`src/rtl/i2s_master_tx.sv`:
```
// i2s_master_tx: I2S master transmitter; 16-bit stereo pairs sent in 64-bit frames.
// BCLK is CLOCK_50 / (2*BCLK_DIV); one frame spans 128*BCLK_DIV cycles.
module i2s_master_tx #(
   parameter int BCLK_DIV = 8
) (
   input  logic        CLOCK_50,
   input  logic        reset_n,
   input  logic        sample_valid,
   output logic        sample_ready,
   input  logic [15:0] left_in,
   input  logic [15:0] right_in,
   output logic        BCLK,
   output logic        LRCLK,
   output logic        DACDAT,
   output logic        frame_start,
   output logic        underflow
);
   logic [7:0]  div;
   logic [5:0]  bit_cnt, bit_nxt;
   logic [4:0]  pos, idx;
   logic        full, tick, fall, load, accept, bit_val;
   logic [15:0] hold_l, hold_r, frame_l, frame_r, word;

   assign tick         = div == 8'(BCLK_DIV - 1);
   assign fall         = tick && BCLK;
   assign load         = fall && bit_cnt == 6'd63;
   assign accept       = sample_valid && !full;
   assign sample_ready = !full;
   assign bit_nxt      = bit_cnt + 6'd1;
   assign pos          = bit_nxt[4:0];
   assign idx          = 5'd16 - pos;
   assign word         = bit_nxt[5] ? frame_r : frame_l;
   // Slot position 0 is the idle bit after each LRCLK edge, so the MSB lands one BCLK later.
   assign bit_val      = (pos != 5'd0 && pos <= 5'd16) ? word[idx[3:0]] : 1'b0;

   always_ff @(posedge CLOCK_50 or negedge reset_n)
      if (!reset_n) begin
         div         <= '0;
         BCLK        <= 1'b0;
         bit_cnt     <= '1;
         LRCLK       <= 1'b0;
         DACDAT      <= 1'b0;
         frame_start <= 1'b0;
         underflow   <= 1'b0;
      end else begin
         div         <= tick ? '0 : div + 8'd1;
         BCLK        <= tick ? !BCLK : BCLK;
         frame_start <= load;
         underflow   <= load && !full;
         if (fall) begin
            bit_cnt <= bit_nxt;
            LRCLK   <= bit_nxt[5];
            DACDAT  <= bit_val;
         end
      end

   // Load reads the pre-edge full flag; a coincident accept lands in holding for the next frame.
   always_ff @(posedge CLOCK_50 or negedge reset_n)
      if (!reset_n) begin
         full    <= 1'b0;
         hold_l  <= '0;
         hold_r  <= '0;
         frame_l <= '0;
         frame_r <= '0;
      end else begin
         full <= accept || (full && !load);
         if (accept) begin
            hold_l <= left_in;
            hold_r <= right_in;
         end
         if (load) begin
            frame_l <= full ? hold_l : 16'h0;
            frame_r <= full ? hold_r : 16'h0;
         end
      end
endmodule
```
`config.mk`:
```
export PLATFORM = asap7
export DESIGN_NAME = i2s_master_tx
export DESIGN_NICKNAME = d
export VERILOG_FILES = /design/src/rtl/i2s_master_tx.sv
export SDC_FILE = /design/constraint.sdc
export NUM_CORES = 1
export LEC_CHECK = 0
export BUFFER_PORTS_ARGS = -buffer_cell BUFx4_ASAP7_75t_R
export CAP_MARGIN = 20
export CORE_MARGIN = 1
export CORE_UTILIZATION = 50
export CORNER = TC
export DETAILED_ROUTE_END_ITERATION = 10
export PLACE_DENSITY_LB_ADDON = 0.08
export SYNTH_ARGS = -nofsm -noshare
export SYNTH_HDL_FRONTEND = slang
export SYNTH_SLANG_ARGS = --single-unit
```
`constraint.sdc`:
```
# times in ps, capacitances in fF
create_clock -name CLOCK_50 -period 340 [get_ports CLOCK_50]
set_clock_uncertainty 20 [all_clocks]
set_input_delay 0 -clock CLOCK_50 [delete_from_list [all_inputs] [get_ports CLOCK_50]]
set_output_delay 0 -clock CLOCK_50 [all_outputs]
set_load 2 [all_outputs]
```
`asap7_excerpts/config.mk`:
```
# Some lines of asap7/config.mk
# The design's config.mk overrides what is set with ?=.
export DONT_USE_CELLS          = *x1p*_ASAP7* *xp*_ASAP7*
export DONT_USE_CELLS          += SDF* ICG*
export IO_PLACER_H             ?= M4
export IO_PLACER_V             ?= M5
export PLACE_DENSITY ?= 0.60
export MIN_ROUTING_LAYER       ?= M2
export MIN_CLK_ROUTING_LAYER   ?= M4
export MAX_ROUTING_LAYER       ?= M7
```
`asap7_excerpts/tech.lef`:
```
# Some lines of asap7/lef/asap7_tech_1x_201209.lef
LAYER M1
  TYPE ROUTING ;
  DIRECTION VERTICAL ;
  PITCH 0.036 ;
  WIDTH 0.018 ;
END M1
LAYER M2
  TYPE ROUTING ;
  DIRECTION HORIZONTAL ;
  WIDTH 0.018 ;
  PITCH 0.045 0.036 ;
END M2
LAYER M3
  TYPE ROUTING ;
  DIRECTION VERTICAL ;
  PITCH 0.036 ;
  WIDTH 0.018 ;
END M3
LAYER M4
  TYPE ROUTING ;
  DIRECTION HORIZONTAL ;
  PITCH 0.048 ;
  WIDTH 0.024 ;
END M4
LAYER M5
  TYPE ROUTING ;
  DIRECTION VERTICAL ;
  PITCH 0.048 ;
  WIDTH 0.024 ;
END M5
LAYER M6
  TYPE ROUTING ;
  DIRECTION HORIZONTAL ;
  PITCH 0.064 ;
  WIDTH 0.032 ;
END M6
LAYER M7
  TYPE ROUTING ;
  DIRECTION VERTICAL ;
  PITCH 0.064 ;
  WIDTH 0.032 ;
  TYPE ROUTING ;
  DIRECTION VERTICAL ;
END M7
# Some lines of asap7/lef/asap7sc7p5t_28_R_1x_220121a.lef
SITE asap7sc7p5t
  CLASS CORE ;
  SIZE 0.054 BY 0.270 ;
END asap7sc7p5t
```
`asap7_excerpts/setRC.tcl`:
```
# Some lines of asap7/setRC.tcl
# Resistance in kohm and capacitance in fF, per um of wire. Final timing uses extracted values instead.
set_layer_rc -layer M2 -resistance 4.62311E-02 -capacitance 1.84542E-01
set_layer_rc -layer M3 -resistance 3.63251E-02 -capacitance 1.53955E-01
set_layer_rc -layer M4 -resistance 2.03083E-02 -capacitance 1.89434E-01
set_layer_rc -layer M5 -resistance 1.93005E-02 -capacitance 1.71593E-01
set_layer_rc -layer M6 -resistance 1.18619E-02 -capacitance 1.76146E-01
set_layer_rc -layer M7 -resistance 1.25311E-02 -capacitance 1.47030E-01
set_wire_rc -signal -resistance 3.23151E-02 -capacitance 1.73323E-01
set_wire_rc -clock -resistance 5.13971E-02 -capacitance 1.44549E-01
```
`asap7_excerpts/cells.lib`:
```
/* Parts of the Liberty data used for synthesis and timing (excerpt, values as in the source). It
   holds, for a selection of cell families, the type with the most instances after synthesis of run
   1. It also covers part of the worst setup path after layout of run 1. Delay tables are given for
   some arcs of that path, cut to the rows and columns near its slews and loads. Of an arc's
   conditions, only those that set its delay on the path are kept. All files have the units and
   conditions of the first. Everything else is left out. */
/* asap7/lib/NLDM/asap7sc7p5t_AO_RVT_TT_nldm_211120.lib.gz */
library (asap7sc7p5t_AO_RVT_TT_nldm_211120) {
  delay_model : table_lookup;
  capacitive_load_unit (1,ff);
  leakage_power_unit : "1pW";
  time_unit : "1ps";
  voltage_unit : "1V";
  input_threshold_pct_fall : 50;
  input_threshold_pct_rise : 50;
  nom_temperature : 25;
  nom_voltage : 0.7;
  output_threshold_pct_fall : 50;
  output_threshold_pct_rise : 50;
  slew_lower_threshold_pct_fall : 10;
  slew_lower_threshold_pct_rise : 10;
  slew_upper_threshold_pct_fall : 90;
  slew_upper_threshold_pct_rise : 90;
  operating_conditions (PVT_0P7V_25C) {
    process : 1;
    temperature : 25;
    voltage : 0.7;
  }
  cell (AO21x1_ASAP7_75t_R) {
    area : 0.08748;
    leakage_power () {
      value : 121.333;
    }
    pin (Y) {
      direction : output;
      function : "(A1 * A2) + (B)";
      max_capacitance : 46.08;
    }
    pin (A1) {
      direction : input;
      capacitance : 0.556025;
      rise_capacitance : 0.556025;
      fall_capacitance : 0.547479;
    }
    pin (A2) {
      direction : input;
      capacitance : 0.57002;
      rise_capacitance : 0.57002;
      fall_capacitance : 0.56961;
    }
    pin (B) {
      direction : input;
      capacitance : 0.570737;
      rise_capacitance : 0.56451;
      fall_capacitance : 0.570737;
    }
  }
}
/* asap7/lib/NLDM/asap7sc7p5t_INVBUF_RVT_TT_nldm_220122.lib.gz */
library (asap7sc7p5t_INVBUF_RVT_TT_nldm_211120) {
  lu_table_template (delay_template_7x7_x1) {
    variable_1 : input_net_transition;
    variable_2 : total_output_net_capacitance;
  }
  cell (BUFx2_ASAP7_75t_R) {
    area : 0.0729;
    pin (Y) {
      direction : output;
      function : "A";
      max_capacitance : 92.16;
      timing () {
        related_pin : "A";
        timing_sense : positive_unate;
        timing_type : combinational;
        cell_rise (delay_template_7x7_x1) {
          index_1 ("5, 10");
          index_2 ("1.44, 2.88");
          values ( \
            "17.1391, 20.4947", \
            "18.9382, 22.2233" \
          );
        }
      }
    }
    pin (A) {
      direction : input;
      capacitance : 0.534279;
      rise_capacitance : 0.534279;
      fall_capacitance : 0.53423;
    }
  }
}
/* asap7/lib/NLDM/asap7sc7p5t_OA_RVT_TT_nldm_211120.lib.gz */
library (asap7sc7p5t_OA_RVT_TT_nldm_211120) {
  lu_table_template (delay_template_7x7_x1) {
    variable_1 : input_net_transition;
    variable_2 : total_output_net_capacitance;
  }
  cell (OA21x2_ASAP7_75t_R) {
    area : 0.10206;
    pin (Y) {
      direction : output;
      function : "(A1 * B) + (A2 * B)";
      max_capacitance : 92.16;
      timing () {
        related_pin : "B";
        timing_sense : positive_unate;
        timing_type : combinational;
        when : "(A1 * !A2)";
        cell_rise (delay_template_7x7_x1) {
          index_1 ("10, 20");
          index_2 ("1.44, 2.88");
          values ( \
            "22.9436, 26.6196", \
            "25.2324, 28.9025" \
          );
        }
      }
    }
    pin (A1) {
      direction : input;
      capacitance : 0.554684;
      rise_capacitance : 0.547145;
      fall_capacitance : 0.554684;
    }
    pin (A2) {
      direction : input;
      capacitance : 0.584891;
      rise_capacitance : 0.583924;
      fall_capacitance : 0.584891;
    }
    pin (B) {
      direction : input;
      capacitance : 0.572654;
      rise_capacitance : 0.572654;
      fall_capacitance : 0.565111;
    }
  }
}
/* asap7/lib/NLDM/asap7sc7p5t_SEQ_RVT_TT_nldm_220123.lib */
library (asap7sc7p5t_SEQ_RVT_TT_nldm_220123) {
  lu_table_template (delay_template_7x7) {
    variable_1 : input_net_transition;
    variable_2 : total_output_net_capacitance;
  }
  cell (DFFASRHQNx1_ASAP7_75t_R) {
    area : 0.37908;
    leakage_power () {
      value : 288.555;
    }
    pin (QN) {
      direction : output;
      function : "IQN";
      max_capacitance : 46.08;
      timing () {
        related_pin : "CLK";
        timing_sense : non_unate;
        timing_type : rising_edge;
        cell_rise (delay_template_7x7) {
          index_1 ("10, 20, 40");
          index_2 ("2.88, 5.76");
          values ( \
            "66.7304, 80.8384", \
            "70.0939, 84.197", \
            "75.668, 89.7751" \
          );
        }
      }
    }
    pin (CLK) {
      direction : input;
      capacitance : 0.462899;
      rise_capacitance : 0.462899;
      fall_capacitance : 0.461096;
    }
    pin (D) {
      direction : input;
      capacitance : 0.561679;
      rise_capacitance : 0.561679;
      fall_capacitance : 0.558755;
    }
    pin (RESETN) {
      direction : input;
      capacitance : 0.73979;
      rise_capacitance : 0.73979;
      fall_capacitance : 0.737324;
    }
    pin (SETN) {
      direction : input;
      capacitance : 1.07945;
      rise_capacitance : 1.07724;
      fall_capacitance : 1.07945;
    }
    ff (IQN,IQNN) {
      clear : "!SETN";
      clocked_on : "CLK";
      next_state : "!D";
      preset : "!RESETN";
    }
  }
}
/* asap7/lib/NLDM/asap7sc7p5t_SIMPLE_RVT_TT_nldm_211120.lib.gz */
library (asap7sc7p5t_SIMPLE_RVT_TT_nldm_211120) {
  lu_table_template (delay_template_7x7_x1) {
    variable_1 : input_net_transition;
    variable_2 : total_output_net_capacitance;
  }
  cell (NAND2x2_ASAP7_75t_R) {
    area : 0.1458;
    pin (Y) {
      direction : output;
      function : "(!A) + (!B)";
      max_capacitance : 92.16;
      timing () {
        related_pin : "B";
        timing_sense : negative_unate;
        timing_type : combinational;
        cell_rise (delay_template_7x7_x1) {
          index_1 ("10, 20, 40, 80");
          index_2 ("1.44, 2.88");
          values ( \
            "10.295, 13.3457", \
            "13.4508, 16.9193", \
            "17.9853, 22.6464", \
            "24.4276, 30.8978" \
          );
        }
      }
    }
    pin (A) {
      direction : input;
      capacitance : 1.92205;
      rise_capacitance : 1.92205;
      fall_capacitance : 1.84754;
    }
    pin (B) {
      direction : input;
      capacitance : 2.03952;
      rise_capacitance : 2.03814;
      fall_capacitance : 2.03952;
    }
  }
  cell (NAND3x1_ASAP7_75t_R) {
    area : 0.16038;
    pin (Y) {
      direction : output;
      function : "(!A) + (!B) + (!C)";
      max_capacitance : 46.08;
      timing () {
        related_pin : "C";
        timing_sense : negative_unate;
        timing_type : combinational;
        cell_rise (delay_template_7x7_x1) {
          index_1 ("20, 40");
          index_2 ("0.72, 1.44, 2.88");
          values ( \
            "19.6811, 22.6392, 28.6298", \
            "26.6235, 30.1082, 36.1532" \
          );
        }
      }
    }
    pin (A) {
      direction : input;
      capacitance : 1.29358;
      rise_capacitance : 1.29249;
      fall_capacitance : 1.29358;
    }
    pin (B) {
      direction : input;
      capacitance : 1.26033;
      rise_capacitance : 1.26033;
      fall_capacitance : 1.20717;
    }
    pin (C) {
      direction : input;
      capacitance : 1.208;
      rise_capacitance : 1.208;
      fall_capacitance : 1.14982;
    }
  }
  cell (NOR2x1_ASAP7_75t_R) {
    area : 0.08748;
    leakage_power () {
      value : 82.0628;
    }
    pin (Y) {
      direction : output;
      function : "(!A * !B)";
      max_capacitance : 46.08;
    }
    pin (A) {
      direction : input;
      capacitance : 1.00136;
      rise_capacitance : 0.963743;
      fall_capacitance : 1.00136;
    }
    pin (B) {
      direction : input;
      capacitance : 1.01718;
      rise_capacitance : 1.01718;
      fall_capacitance : 1.01471;
    }
  }
  cell (NOR3x1_ASAP7_75t_R) {
    area : 0.16038;
    pin (Y) {
      direction : output;
      function : "(!A * !B * !C)";
      max_capacitance : 46.08;
      timing () {
        related_pin : "A";
        timing_sense : negative_unate;
        timing_type : combinational;
        cell_fall (delay_template_7x7_x1) {
          index_1 ("20, 40, 80");
          index_2 ("0.72, 1.44, 2.88, 5.76, 11.52");
          values ( \
            "13.0715, 16.1143, 21.1043, 30.5789, 49.514", \
            "17.0193, 21.0426, 27.5127, 37.5618, 56.3144", \
            "22.5826, 27.9896, 36.6271, 50.0996, 70.816" \
          );
        }
      }
    }
    pin (A) {
      direction : input;
      capacitance : 1.31584;
      rise_capacitance : 1.31584;
      fall_capacitance : 1.31276;
    }
    pin (B) {
      direction : input;
      capacitance : 1.27821;
      rise_capacitance : 1.22697;
      fall_capacitance : 1.27821;
    }
    pin (C) {
      direction : input;
      capacitance : 1.2352;
      rise_capacitance : 1.17855;
      fall_capacitance : 1.2352;
    }
  }
  cell (OR5x1_ASAP7_75t_R) {
    area : 0.11664;
    pin (Y) {
      direction : output;
      function : "(A) + (B) + (C) + (D) + (E)";
      max_capacitance : 46.08;
      timing () {
        related_pin : "B";
        timing_sense : positive_unate;
        timing_type : combinational;
        cell_rise (delay_template_7x7_x1) {
          index_1 ("10, 20, 40");
          index_2 ("1.44, 2.88, 5.76");
          values ( \
            "22.3255, 28.2775, 39.7757", \
            "25.7209, 31.6578, 43.1708", \
            "31.2659, 37.2611, 48.8198" \
          );
        }
      }
    }
    pin (A) {
      direction : input;
      capacitance : 0.516661;
      rise_capacitance : 0.516661;
      fall_capacitance : 0.515297;
    }
    pin (B) {
      direction : input;
      capacitance : 0.469667;
      rise_capacitance : 0.458156;
      fall_capacitance : 0.469667;
    }
    pin (C) {
      direction : input;
      capacitance : 0.468006;
      rise_capacitance : 0.456165;
      fall_capacitance : 0.468006;
    }
    pin (D) {
      direction : input;
      capacitance : 0.468636;
      rise_capacitance : 0.457041;
      fall_capacitance : 0.468636;
    }
    pin (E) {
      direction : input;
      capacitance : 0.505944;
      rise_capacitance : 0.493509;
      fall_capacitance : 0.505944;
    }
  }
}
```
* Word level (Yosys, flattened, before mapping)
Index checks and enable logic that the tools add are counted.
Operators by class: $lt $le $gt $ge 2, mux-type cells 7, equality and inequality tests 2, reduce and logical (&&, ||, !) cells 11, $add $sub $neg 3
Operators by type and width (count):
- 2-to-1 mux 16 bit | 3
- adder 8 x 1 -> 8 bit (second input constant) | 1
- equality test 8 x 3 -> 1 bit (second input constant) | 1
- 2-to-1 mux 8 bit | 1
- adder 6 x 1 -> 6 bit (second input constant) | 1
- equality test 6 bit (second input constant) | 1
- logical AND 1 bit | 6
- <= comparator 5 bit (second input constant) | 1
- < comparator 4 x 5 -> 1 bit (second input constant) | 1
- nonzero test 5 bit | 1
- binary-select mux 1 bit (select 4 bit) | 1
- subtractor 1 x 4 -> 4 bit (first input constant) | 1
- zero test 1 bit | 3
- 2-to-1 mux 1 bit | 2
- logical OR 1 bit | 1
Storage, ports and cells: input bits 35, output and inout port bits 6, register bits 84, logic and storage cells 37

* Logic depth before layout (Yosys ltp)
Gate-level depths: netlist of run 1.
depth in word-level cells 6, mapped depth 8, depth with buffers taken out 6

* Worst setup path after synthesis of run 1
OpenSTA, ideal clock, no wires.
kind reg-to-reg, from register div[4], to register frame_l[0], required time 300.9 ps, cell stages (with the launch flop) 8, setup slack 22.3 ps, setup time 19.1 ps, data arrival time 278.6 ps, period minus slack after synthesis 317.7 ps, buffers on the path 2, cells stage by stage DFFASRHQNx1 -> AND4x1 -> NAND3x1 -> OR5x1 -> NOR3x1 -> BUFx6f -> BUFx2 -> AO21x1
Between the ends: cells in the longest elaborated chain, start to end 3
Ends and longest elaborated chain:
- start, declared | RTL line 18 | logic [7:0] div;
- start signal, assigned | RTL line 46 | div <= tick ? '0 : div + 8'd1;
- equality test 8 x 3 -> 1 bit | RTL line 24 | assign tick = div == 8'(BCLK_DIV - 1);
- logical AND 1 bit | RTL line 25 | assign fall = tick && BCLK;
- logical AND 1 bit | RTL line 26 | assign load = fall && bit_cnt == 6'd63;
- end signal, assigned | RTL line 72 | frame_l <= full ? hold_l : 16'h0;
- end, declared | RTL line 22 | logic [15:0] hold_l, hold_r, frame_l, frame_r, word;
Every way passes these cells. A chain may end at the register's enable or synchronous reset.

* Worst setup path after layout of run 1
from register div[1], to register full
Between the ends: cells in the longest elaborated chain, start to end 6
Ends and longest elaborated chain:
- equality test 8 x 3 -> 1 bit | RTL line 24
- logical AND 1 bit | RTL line 25
- logical AND 1 bit | RTL line 26
- zero test 1 bit | RTL line 66 | full <= accept || (full && !load);
- logical AND 1 bit | RTL line 66
- logical OR 1 bit | RTL line 66
- end signal, assigned | RTL line 66
- end, declared | RTL line 21 | logic full, tick, fall, load, accept, bit_val;
Every way passes these cells.

* Cells and area after synthesis of run 1, for the excerpt's cell types
Instances and area:
- NOR2x1 | count 104, area of all instances 9.098 um2
- DFFASRHQNx1 | count 84, area of all instances 31.843 um2
- AO21x1 | count 67, area of all instances 5.861 um2
- BUFx2 | count 16, area of all instances 1.166 um2
- OA21x2 | count 4, area of all instances 0.408 um2
- NOR3x1 | count 2, area of all instances 0.321 um2
- OR5x1 | count 2, area of all instances 0.233 um2
- NAND3x1 | count 1, area of all instances 0.160 um2
- types not in the excerpt (18) | count 102, area of all instances 9.710 um2
- total | count 382, area of all instances 58.801 um2

* Worst setup path after layout of run 1, arc by arc
Loads are pin plus wire capacitance. Wire resistance can move a delay away from a plain table lookup.
Launch: kind reg-to-reg, clock arrival at the launching flip-flop 62.7 ps
Arcs:
- DFFASRHQNx1 | arc CLK->QN, edge in and out rise->rise, wire delay to the input 0.0 ps, input transition 23.2 ps, load 3.43 fF, arc delay 73.6 ps, output arrival 136.3 ps
- NOR3x1 | arc A->Y, edge in and out rise->fall, wire delay to the input 0.2 ps, input transition 44.7 ps, load 2.62 fF, arc delay 27.2 ps, output arrival 163.7 ps
- NAND3x1 | arc C->Y, edge in and out fall->rise, wire delay to the input 0.3 ps, input transition 31.4 ps, load 2.20 fF, arc delay 30.0 ps, output arrival 194.0 ps
- OR5x1 | arc B->Y, edge in and out rise->rise, wire delay to the input 0.2 ps, input transition 34.5 ps, load 2.44 fF, arc delay 33.8 ps, output arrival 228.0 ps
- NOR3x1 | arc A->Y, edge in and out rise->fall, wire delay to the input 0.1 ps, input transition 26.5 ps, load 4.05 fF, arc delay 26.8 ps, output arrival 255.0 ps
- BUFx12 | arc A->Y, edge in and out fall->fall, wire delay to the input 0.5 ps, input transition 39.5 ps, load 17.95 fF, arc delay 39.0 ps, output arrival 294.5 ps
- NAND2x2 | arc B->Y, edge in and out fall->rise, wire delay to the input 7.6 ps, input transition 32.4 ps, load 0.71 fF, arc delay 14.1 ps, output arrival 316.2 ps
- OA21x2 | arc B->Y, edge in and out rise->rise, wire delay to the input 0.1 ps, input transition 19.0 ps, load 0.62 fF, arc delay 22.9 ps, output arrival 339.2 ps
- BUFx2 | arc A->Y, edge in and out rise->rise, wire delay to the input 0.0 ps, input transition 9.6 ps, load 0.73 fF, arc delay 17.2 ps, output arrival 356.4 ps
End of the path: data arrival time 356.5 ps, required time 366.0 ps, setup slack 9.5 ps

==> results list, run 1 <==
- Global-route wire length before repair: 1792 um
* Final setup margin: 9.515 ps
- Hpwl dp: 668.7 um
- Clk buf depth: 2
* Critical path capture point type: flop
- The floorplan step set the die width to 12.84 um.
* Top-area cell type share of the netlist area: 54.15%
- M2 Usage GRT: 18.80%
- After detailed routing, the wire length on M2 is 420 um.
* Total negative slack for setup checks: 0 ps
* Basic-gate share of the synthesized area counting and, or, nand and nor cells: 23.13%
- The cell area that synthesis handed to floorplanning was 58.80 um2.
* Post-Route Hold Slack: 2.582 ps
* Level count of the clock H-tree: 3
- A synthesized cell averages 0.1539 um2.
- Dividing the detail-routed wire length by the instance count gives 1.537 um.
* Critical path launch point type: flop
* DRT Pass-1 Iters: 4
- Main combinational cell family by area after synthesis: simple AND/OR/NAND/NOR gates
- TritonCTS built the clock tree.
- The finished cells cover 80.47 um2.
- At the worst endpoint, the arrival time is 356 ps.
* P_leak: 61.53 nW
- Detailed-routed wire length on M4: 83 um
* Final critical-path share of the clock period: 97.20%
* Setup repair after global routing missed its margin: no
* Ant diodes: 0
- The worst-case IR drop observed on VDD is 0.004263 V.
- Signed area change from the synthesized netlist to the final layout: 36.85%
- Count of clock tree sinks: 84
- Die height: 12.84 um
* Remaining Overflow, GRT: 0
* Number of inserted filler cells in the final layout: 581
- The synthesized netlist devotes 14.63% of its cell area to compound gates.
* Post-place setup slack: 22.85 ps
* Number of nets still failing antenna checks after routing: 0
- The final-report max-slew violation count was 0.
- Most frequent CP cell: NOR3x1_ASAP7_75t_R
- Along the worst path, the maximum fanout reaches 13.
- Subtracting the final worst setup slack from the clock period gives 330.5 ps.
* Placer's final routability congestion estimate: 0.5466
- IO Count: 41
- Nets: 688
* Global-route M3 utilization: 17.03%
- Count of cell types in the netlist: 26
- Worst-margin pin slew: 126.3 ps
- The final route contains 4285 vias.
- FP Rows: 39
- Clock latency reported for the late side of the worst-skew pair: 63 ps
- Busiest metal layer after global routing: M2
* Most used flip-flop cell after synthesis: DFFASRHQNx1_ASAP7_75t_R
- The first routing iteration left 97 violations.
* DRC violation count after routing: 0
- For this configuration, the core starts out at a cell density of 51.71%.
- Summed over all layers, the routed wires come to 1125 um.
- CP Cell Sequence: NOR3x1, NAND3x1, OR5x1, NOR3x1, BUFx12, NAND2x2, OA21x2, BUFx2
- Most frequent cell after synthesis: NOR2x1_ASAP7_75t_R
* Area post-placement: 68.76 um2
- For this run, the number of Yosys warnings is 1.
- In the final layout, the share of cells above drive strength 1 is 38.53%.
- The tool flagged a number of max-cap violations equal to 0.
- The cell count after synthesis came out at 382.
- CTS root buffer: BUFx4_ASAP7_75t_R
- Clock-pin slew of the registers on the worst-case setup and hold paths: 23 ps
- Including well taps, the total number of placed cells is 580.
- Post-synth top cells: NOR2x1_ASAP7_75t_R, DFFASRHQNx1_ASAP7_75t_R, AO21x1_ASAP7_75t_R
- Register bit count reported by yosys: 84
* Final hold vios: 0
- In the detailed route, the total length drawn on M3 is 597 um.
* Fraction of M4 tracks used by global routing: 2.489%
- Via count of the first global-routing pass: 4014
- Slew HR: 60.52%
- Total global-route track usage: 8.286%
- Run status: finished clean
* Xor/xnor share of the synthesized area: 3.000%
* Synth top area cells: DFFASRHQNx1_ASAP7_75t_R, NOR2x1_ASAP7_75t_R, AO21x1_ASAP7_75t_R
* Worst setup path category: reg2reg
- Final setup viols: 0
- In this run, CTS created clock tree buffers numbering 9.
- STA puts the critical path data required time at 366 ps.
* Pin count of the biggest net entering global routing: 67
* Portion of the post-synthesis area used by sequential elements: 54.15%
- Power spread over the standard cell area amounts to 5881 mW/mm2.
- Hold crit path type: in2async
- After floorplanning, the core was sized to cover 113.7 um2.
* Adder and majority gate portion of the synthesized area: 0%
* Fmax: 3026 MHz
- Fin cells: 732
* Library cell with the largest summed area after synthesis: DFFASRHQNx1_ASAP7_75t_R
- Fraction of registers with async set or reset after synthesis: 100.0%
- Floorplan die area: 165.0 um2
* Critical path's largest stage delay: 74 ps
- The largest individual stage delay along the critical path comes from the cell DFFASRHQNx1_ASAP7_75t_R.
- PortBufs: 40
- Via/cell ratio: 5.854
worst max-delay path, delay by kind of cell (launching register included):
family | cells | cell delay (ps)
buf+inv | 2 | 56
compound gates | 1 | 23
flops | 1 | 74
simple gates | 5 | 132
registers in the layout (all words and copies together) (netlist names):
register	count
BCLK	1
full	1
frame_start	1
frame_r	16
underflow	1
hold_r	16
div	8
frame_l	16
DACDAT	1
LRCLK	1
hold_l	16
bit_cnt	6
through the flow:
step           power, mW  utilization [%]
2_1_floorplan     0.2704                -
3_3_place_gp      0.2906            60.46
3_5_place_dp      0.2912            60.46
4_1_cts           0.4699            69.27
5_1_grt           0.4905            70.76
6_report          0.4732            70.76
area by class of cell:
cell class	count	area [um2]	area share, %
clock buffers	12	1.239	1.540
inverters	25	1.108	1.377
multi-input cells	251	24.03	29.86
flip-flops and latches	84	31.84	39.57
well taps	78	2.274	2.827
tie cells	84	3.674	4.566
repair buffers	198	16.30	20.26
power by group:
| group | leakage, nW | internal (mW) | total [mW] | switching (mW) |
|---|---|---|---|---|
| clock network | 1.45 | 0.0634 | 0.150 | 0.0869 |
| registers | 13.3 | 0.212 | 0.226 | 0.0139 |
| logic | 46.8 | 0.0600 | 0.0968 | 0.0368 |
logic make-up (layout without fill, tap and decap cells):
logic type / count (synthesis) / after routing
compound gates: 89 / 89
xor+xnor: 11 / 11
buf+inv: 46 / 235
flops: 84 / 84
other cells: 1 / 84
simple gates: 151 / 151
cell usage in the layout, fill, tap and decap left out, types with 3 or more instances in the layout:
cell and n:
AO21x1_ASAP7_75t_R 67, BUFx3_ASAP7_75t_R 16, OR3x1_ASAP7_75t_R 4, NOR2x1_ASAP7_75t_R 104, XNOR2x2_ASAP7_75t_R 6, AND2x2_ASAP7_75t_R 6, BUFx4_ASAP7_75t_R 51, OR2x2_ASAP7_75t_R 3
OA21x2_ASAP7_75t_R 4, NAND2x1_ASAP7_75t_R 16, DFFASRHQNx1_ASAP7_75t_R 84, TIEHIx1_ASAP7_75t_R 84, OR4x1_ASAP7_75t_R 5, AND3x1_ASAP7_75t_R 5, OA211x2_ASAP7_75t_R 14, INVx1_ASAP7_75t_R 24
XOR2x2_ASAP7_75t_R 5, BUFx2_ASAP7_75t_R 138
layer usage:
layer,share of wire [%],vias up
M1,-,1696
M3,53,170
M4,7.4,38
M6,0,0
M2,37,2381
M5,2.1,0
M7,0,-
worst paths after layout:
path	start	end	slack, ps	depth (start not counted)
min in group CLOCK_50	left_in[0]	hold_l[0]	10	6
max in group asynchronous	reset_n	bit_cnt[5]	225	6
worst max-delay path	div[1]	full	10	8
worst min register to register	LRCLK	LRCLK	50	2
worst max register to register	div[1]	full	10	8
worst min-delay path	reset_n	frame_r[13]	3	6
what timing repair did:
| item | CTS | global route |
|---|---|---|
| hold buffers | 119 | 18 |
| setup endpoints to repair | 0 | 11 |
| setup buffers | 0 | 1 |
| endpoints found under the hold margin | 99 | 18 |
Power figures use the tool's default switching activity.
==> inputs of run 2 (changes only) <==
--- a/config.mk
+++ b/config.mk
@@ -8,6 +8,8 @@
 export BUFFER_PORTS_ARGS = -buffer_cell BUFx4_ASAP7_75t_R
 export CAP_MARGIN = 20
+export CELL_PAD_IN_SITES_DETAIL_PLACEMENT = 1
+export CELL_PAD_IN_SITES_GLOBAL_PLACEMENT = 1
 export CORE_MARGIN = 1
-export CORE_UTILIZATION = 50
+export CORE_UTILIZATION = 49
 export CORNER = TC
 export DETAILED_ROUTE_END_ITERATION = 10
==> constraint.sdc (replaced) <==
# times in ps, capacitances in fF
create_clock -name CLOCK_50 -period 340 [get_ports CLOCK_50]
set_clock_uncertainty 20 [all_clocks]
set_input_delay 68 -clock CLOCK_50 [delete_from_list [all_inputs] [get_ports CLOCK_50]]
set_output_delay 68 -clock CLOCK_50 [all_outputs]
set_load 2 [all_outputs]
==> run 2 against run 1 <==
Clock power grew 28%. Flip-flop and latch count is the same. Total power grew 0.95%. Via count shrank 15%. Cell area shrank 11%. Combinational power shrank 38%. Non-clock buffer count shrank 135. Register-to-register slack gained 6 ps. Maximum frequency grew 1.9%. Sequential power is essentially flat. Worst hold slack gained 4.5 ps. Cell count shrank 18%. Critical endpoint is now frame_r[9]. Largest cell class unchanged. Largest power group unchanged. Highest routed layer unchanged.
==> results list, run 2 (synthesized netlist as in run 1, its figures left out) <==
- Post-Layout Inst Area: 71.27 um2 (-11%)
- The die extent in y was 12.95 um (+0.86%).
- The signal arrival time at the worst endpoint came to 363 ps (+6 ps).
* IO Count: 41 (unchanged)
- Chip width: 12.95 um (+0.86%)
* Floorplan die area: 167.8 um2 (+1.7%)
- The transition at the pin with the smallest max-transition slack was 160.6 ps (+34.21 ps).
- The remaining global-route overflow was 0 (unchanged).
* Clk buf depth: 2 (unchanged)
- The min-delay analysis places its worst path in the category in2async.
- Data required time at the worst endpoint: 378 ps (+12 ps)
* Number of slew-limit violations in the final report: 0 (unchanged)
- Via/cell ratio: 6.075 (+3.8%)
- Number of nets still failing antenna checks after routing: 0 (unchanged)
* Final setup viols: 0 (unchanged)
- Count of clock tree sinks: 84 (unchanged)
* Total global-route track usage: 8.013% (-0.27 points)
- Final critical-path share of the clock period: 95.39% (-1.8 points)
- The number of nets at the end of the flow came to 553 (-20%).
- The internal cell power was 0.3395 mW (+1.2%).
- Most frequent CP cell: NOR3x1_ASAP7_75t_R
- The final wirelength is 1030 um (-8.4%).
- Critical path's largest stage delay: 77 ps (+4 ps)
- Net switching fraction of the power: 28.91% (-0.17 points)
- Setup repair after global routing left no endpoint under its margin.
* Post-cts hold buffer count: 0 (-100%)
- The initial DRC count is 105 (+8.2%).
* Level count of the clock H-tree: 3 (unchanged)
- R2r worst-path depth: 7 (-1)
- Net load switching power: 0.1381 mW (+0.37%)
* Hpwl dp: 769.2 um (+15%)
* DRC violation count after routing: 0 (unchanged)
- Ant diodes: 0 (unchanged)
- Sequential power share: 47.3% (-0.5 points)
- The maximum number of pins on one net before global-route repair is 61 (-9.0%).
* Max_cap viols: 0 (unchanged)
* Clock tree from TritonCTS: done
- Reg-to-Reg End: frame_r[9]
* Total vias in the final route: 3663 (-15%)
* Startpoint of the most critical setup path: div[1]
* Final hold vios: 0 (unchanged)
- Critical path launch point type: flop
- Placer's final routability congestion estimate: 0.5470 (about the same)
* Highest-count cells in the layout ignoring fill and taps: NOR2x1_ASAP7_75t_R, DFFASRHQNx1_ASAP7_75t_R, TIEHIx1_ASAP7_75t_R
- Slew HR: 49.83% (-11 points)
- DRT Pass-1 Iters: 3 (-1)
- The count of buffers from port buffering is 40 (unchanged).
- FP Rows: 40 (+2.6%)
- The cell sitting at the root of the clock tree is a BUFx4_ASAP7_75t_R.
- CTS Buf Count: 9 (unchanged)
* Placed Instances: 583 (+0.52%)
- Leaving out fill and tap cells, the most frequent cell in the layout is NOR2x1_ASAP7_75t_R.
- Crit-path leading delay family: simple AND/OR/NAND/NOR gates
- Critical Path Stages: 7 (-1)
* Relative contribution of the clock network to total power: 40.1% (+8.3 points)
- Area post-placement: 68.96 um2 (+0.30%)
* R2r setup slk: 16 ps (+6 ps)
* Total negative slack for setup checks: 0 ps (unchanged)
- For this design, the slowest cell found on the critical path is DFFASRHQNx1_ASAP7_75t_R.
- Signed area change from the synthesized netlist to the final layout: 21.20%
- The maximum achievable frequency was 3083 MHz (+1.9%).
- Clock-pin slew of the registers on the worst-case setup and hold paths: 25 ps (+2 ps)
- P per Cell Area: 6703 mW/mm2 (+14%)
- Area of the core: 117.8 um2 (+3.6%)
- Share of total power in combinational logic: 12.6% (-7.9 points)
- Number of inserted filler cells in the final layout: 857 (+48%)
* P_leak: 53.31 nW (-13%)
- Crit Reg-Reg Startpoint: div[1]
* Minimum clock period: 324.3 ps (-6.156 ps)
- STA classifies the critical path endpoint as a flop.
- The worst supply voltage drop on vdd was 0.003350 V (-21%).
* Share of final-layout standard cells stronger than drive strength 1: 22.94% (-16 points)
- The number of standard cells in the final layout excluding fillers came to 603 (-18%).
* Worst-path fanout max: 27 (+14)
* Via count of the first global-routing pass: 3668 (-8.6%)
- The run finished with clean final reports.
- The signal on the critical path passes through NOR3x1, NAND3x1, OR5x1, NOR3x1, BUFx6f, NOR2x1, AO21x1.
- The count of buffering cells on the critical path with inverters included was 1 (-1).
- Global-route wire length before repair: 1726 um (-3.7%)
- Clock latency reported for the late side of the worst-skew pair: 64 ps (about the same)
- The worst setup path is of the reg2reg kind.
* Initial core utilization: 49.91% (-1.8 points)
* Drt wl/cell: 1.708 um (+11%)
==> run 2: cell count changes in the layout (fill, tap and decap cells not counted) <==
| cell | previous run | this run |
|---|---|---|
| BUFx12_ASAP7_75t_R | 1 | 0 |
| BUFx4_ASAP7_75t_R | 51 | 49 |
| INVx4_ASAP7_75t_R | 0 | 2 |
| BUFx3_ASAP7_75t_R | 16 | 18 |
| BUFx10_ASAP7_75t_R | 0 | 2 |
| BUFx8_ASAP7_75t_R | 2 | 3 |
| BUFx6f_ASAP7_75t_R | 2 | 4 |
| NAND2x1_ASAP7_75t_R | 16 | 17 |
| BUFx2_ASAP7_75t_R | 138 | 1 |
| NAND2x2_ASAP7_75t_R | 1 | 0 |
==> run 2: worst max-delay path by stage <==
stage	slack, ps	end
final	16	frame_r[9]
after global routing	0.04	frame_l[11]
after CTS	11	full
after detailed placement	16	frame_l[15]
after global placement	22	full
after floorplan	22	frame_l[0]
==> run 2: repair_timing <==
| action | CTS | global route |
|---|---|---|
| setup endpoints to repair | 0 | 25 |
| endpoints found under the hold margin | 0 | 0 |
| gates resized for setup | 0 | 1 |
| setup buffers | 0 | 4 |
==> run 2: layer usage <==
| layer | track usage, % | vias up | routed length, um |
|---|---|---|---|
| M7 | 0 | - | 0 |
| M6 | 0 | 0 | 0 |
| M5 | 2.719 | 0 | 29 |
| M4 | 2.321 | 32 | 63 |
| M3 | 16.30 | 118 | 528 |
| M2 | 18.09 | 2083 | 409 |
| M1 | - | 1430 | - |
==> run 2: layout make-up <==
cell class	count	area [um2]	area share, %
inverters	25	1.108	1.555
tie cells	84	3.674	5.155
flip-flops and latches	84	31.84	44.68
clock inverters	2	0.1750	0.2455
multi-input cells	251	23.97	33.63
clock buffers	14	1.720	2.414
well taps	80	2.333	3.273
repair buffers	63	6.444	9.043
==> run 2: metrics by stage <==
| stage | hold WS [ps] | power [mW] | worst slack (ps) | utilization [%] |
|---|---|---|---|---|
| 2_1_floorplan | 21.33 | 0.2704 | 22.27 | - |
| 3_3_place_gp | 38.92 | 0.2909 | 22.21 | 58.54 |
| 3_5_place_dp | 41.25 | 0.2921 | 16.46 | 58.54 |
| 4_1_cts | 7.063 | 0.4808 | 10.93 | 60.15 |
| 5_1_grt | 3.315 | 0.4956 | 0.04002 | 60.50 |
| 6_report | 7.066 | 0.4777 | 15.67 | 60.50 |
==> run 2: power by group through the flow <==
| stage | Clock (mW) | Combinational [mW] | Sequential, mW |
|---|---|---|---|
| 2_1_floorplan | 0 | 0.0399 | 0.230 |
| 3_3_place_gp | 0 | 0.0589 | 0.232 |
| 3_5_place_dp | 0 | 0.0601 | 0.232 |
| 4_1_cts | 0.195 | 0.0603 | 0.226 |
| 5_1_grt | 0.204 | 0.0642 | 0.227 |
| 6_report | 0.192 | 0.0601 | 0.226 |
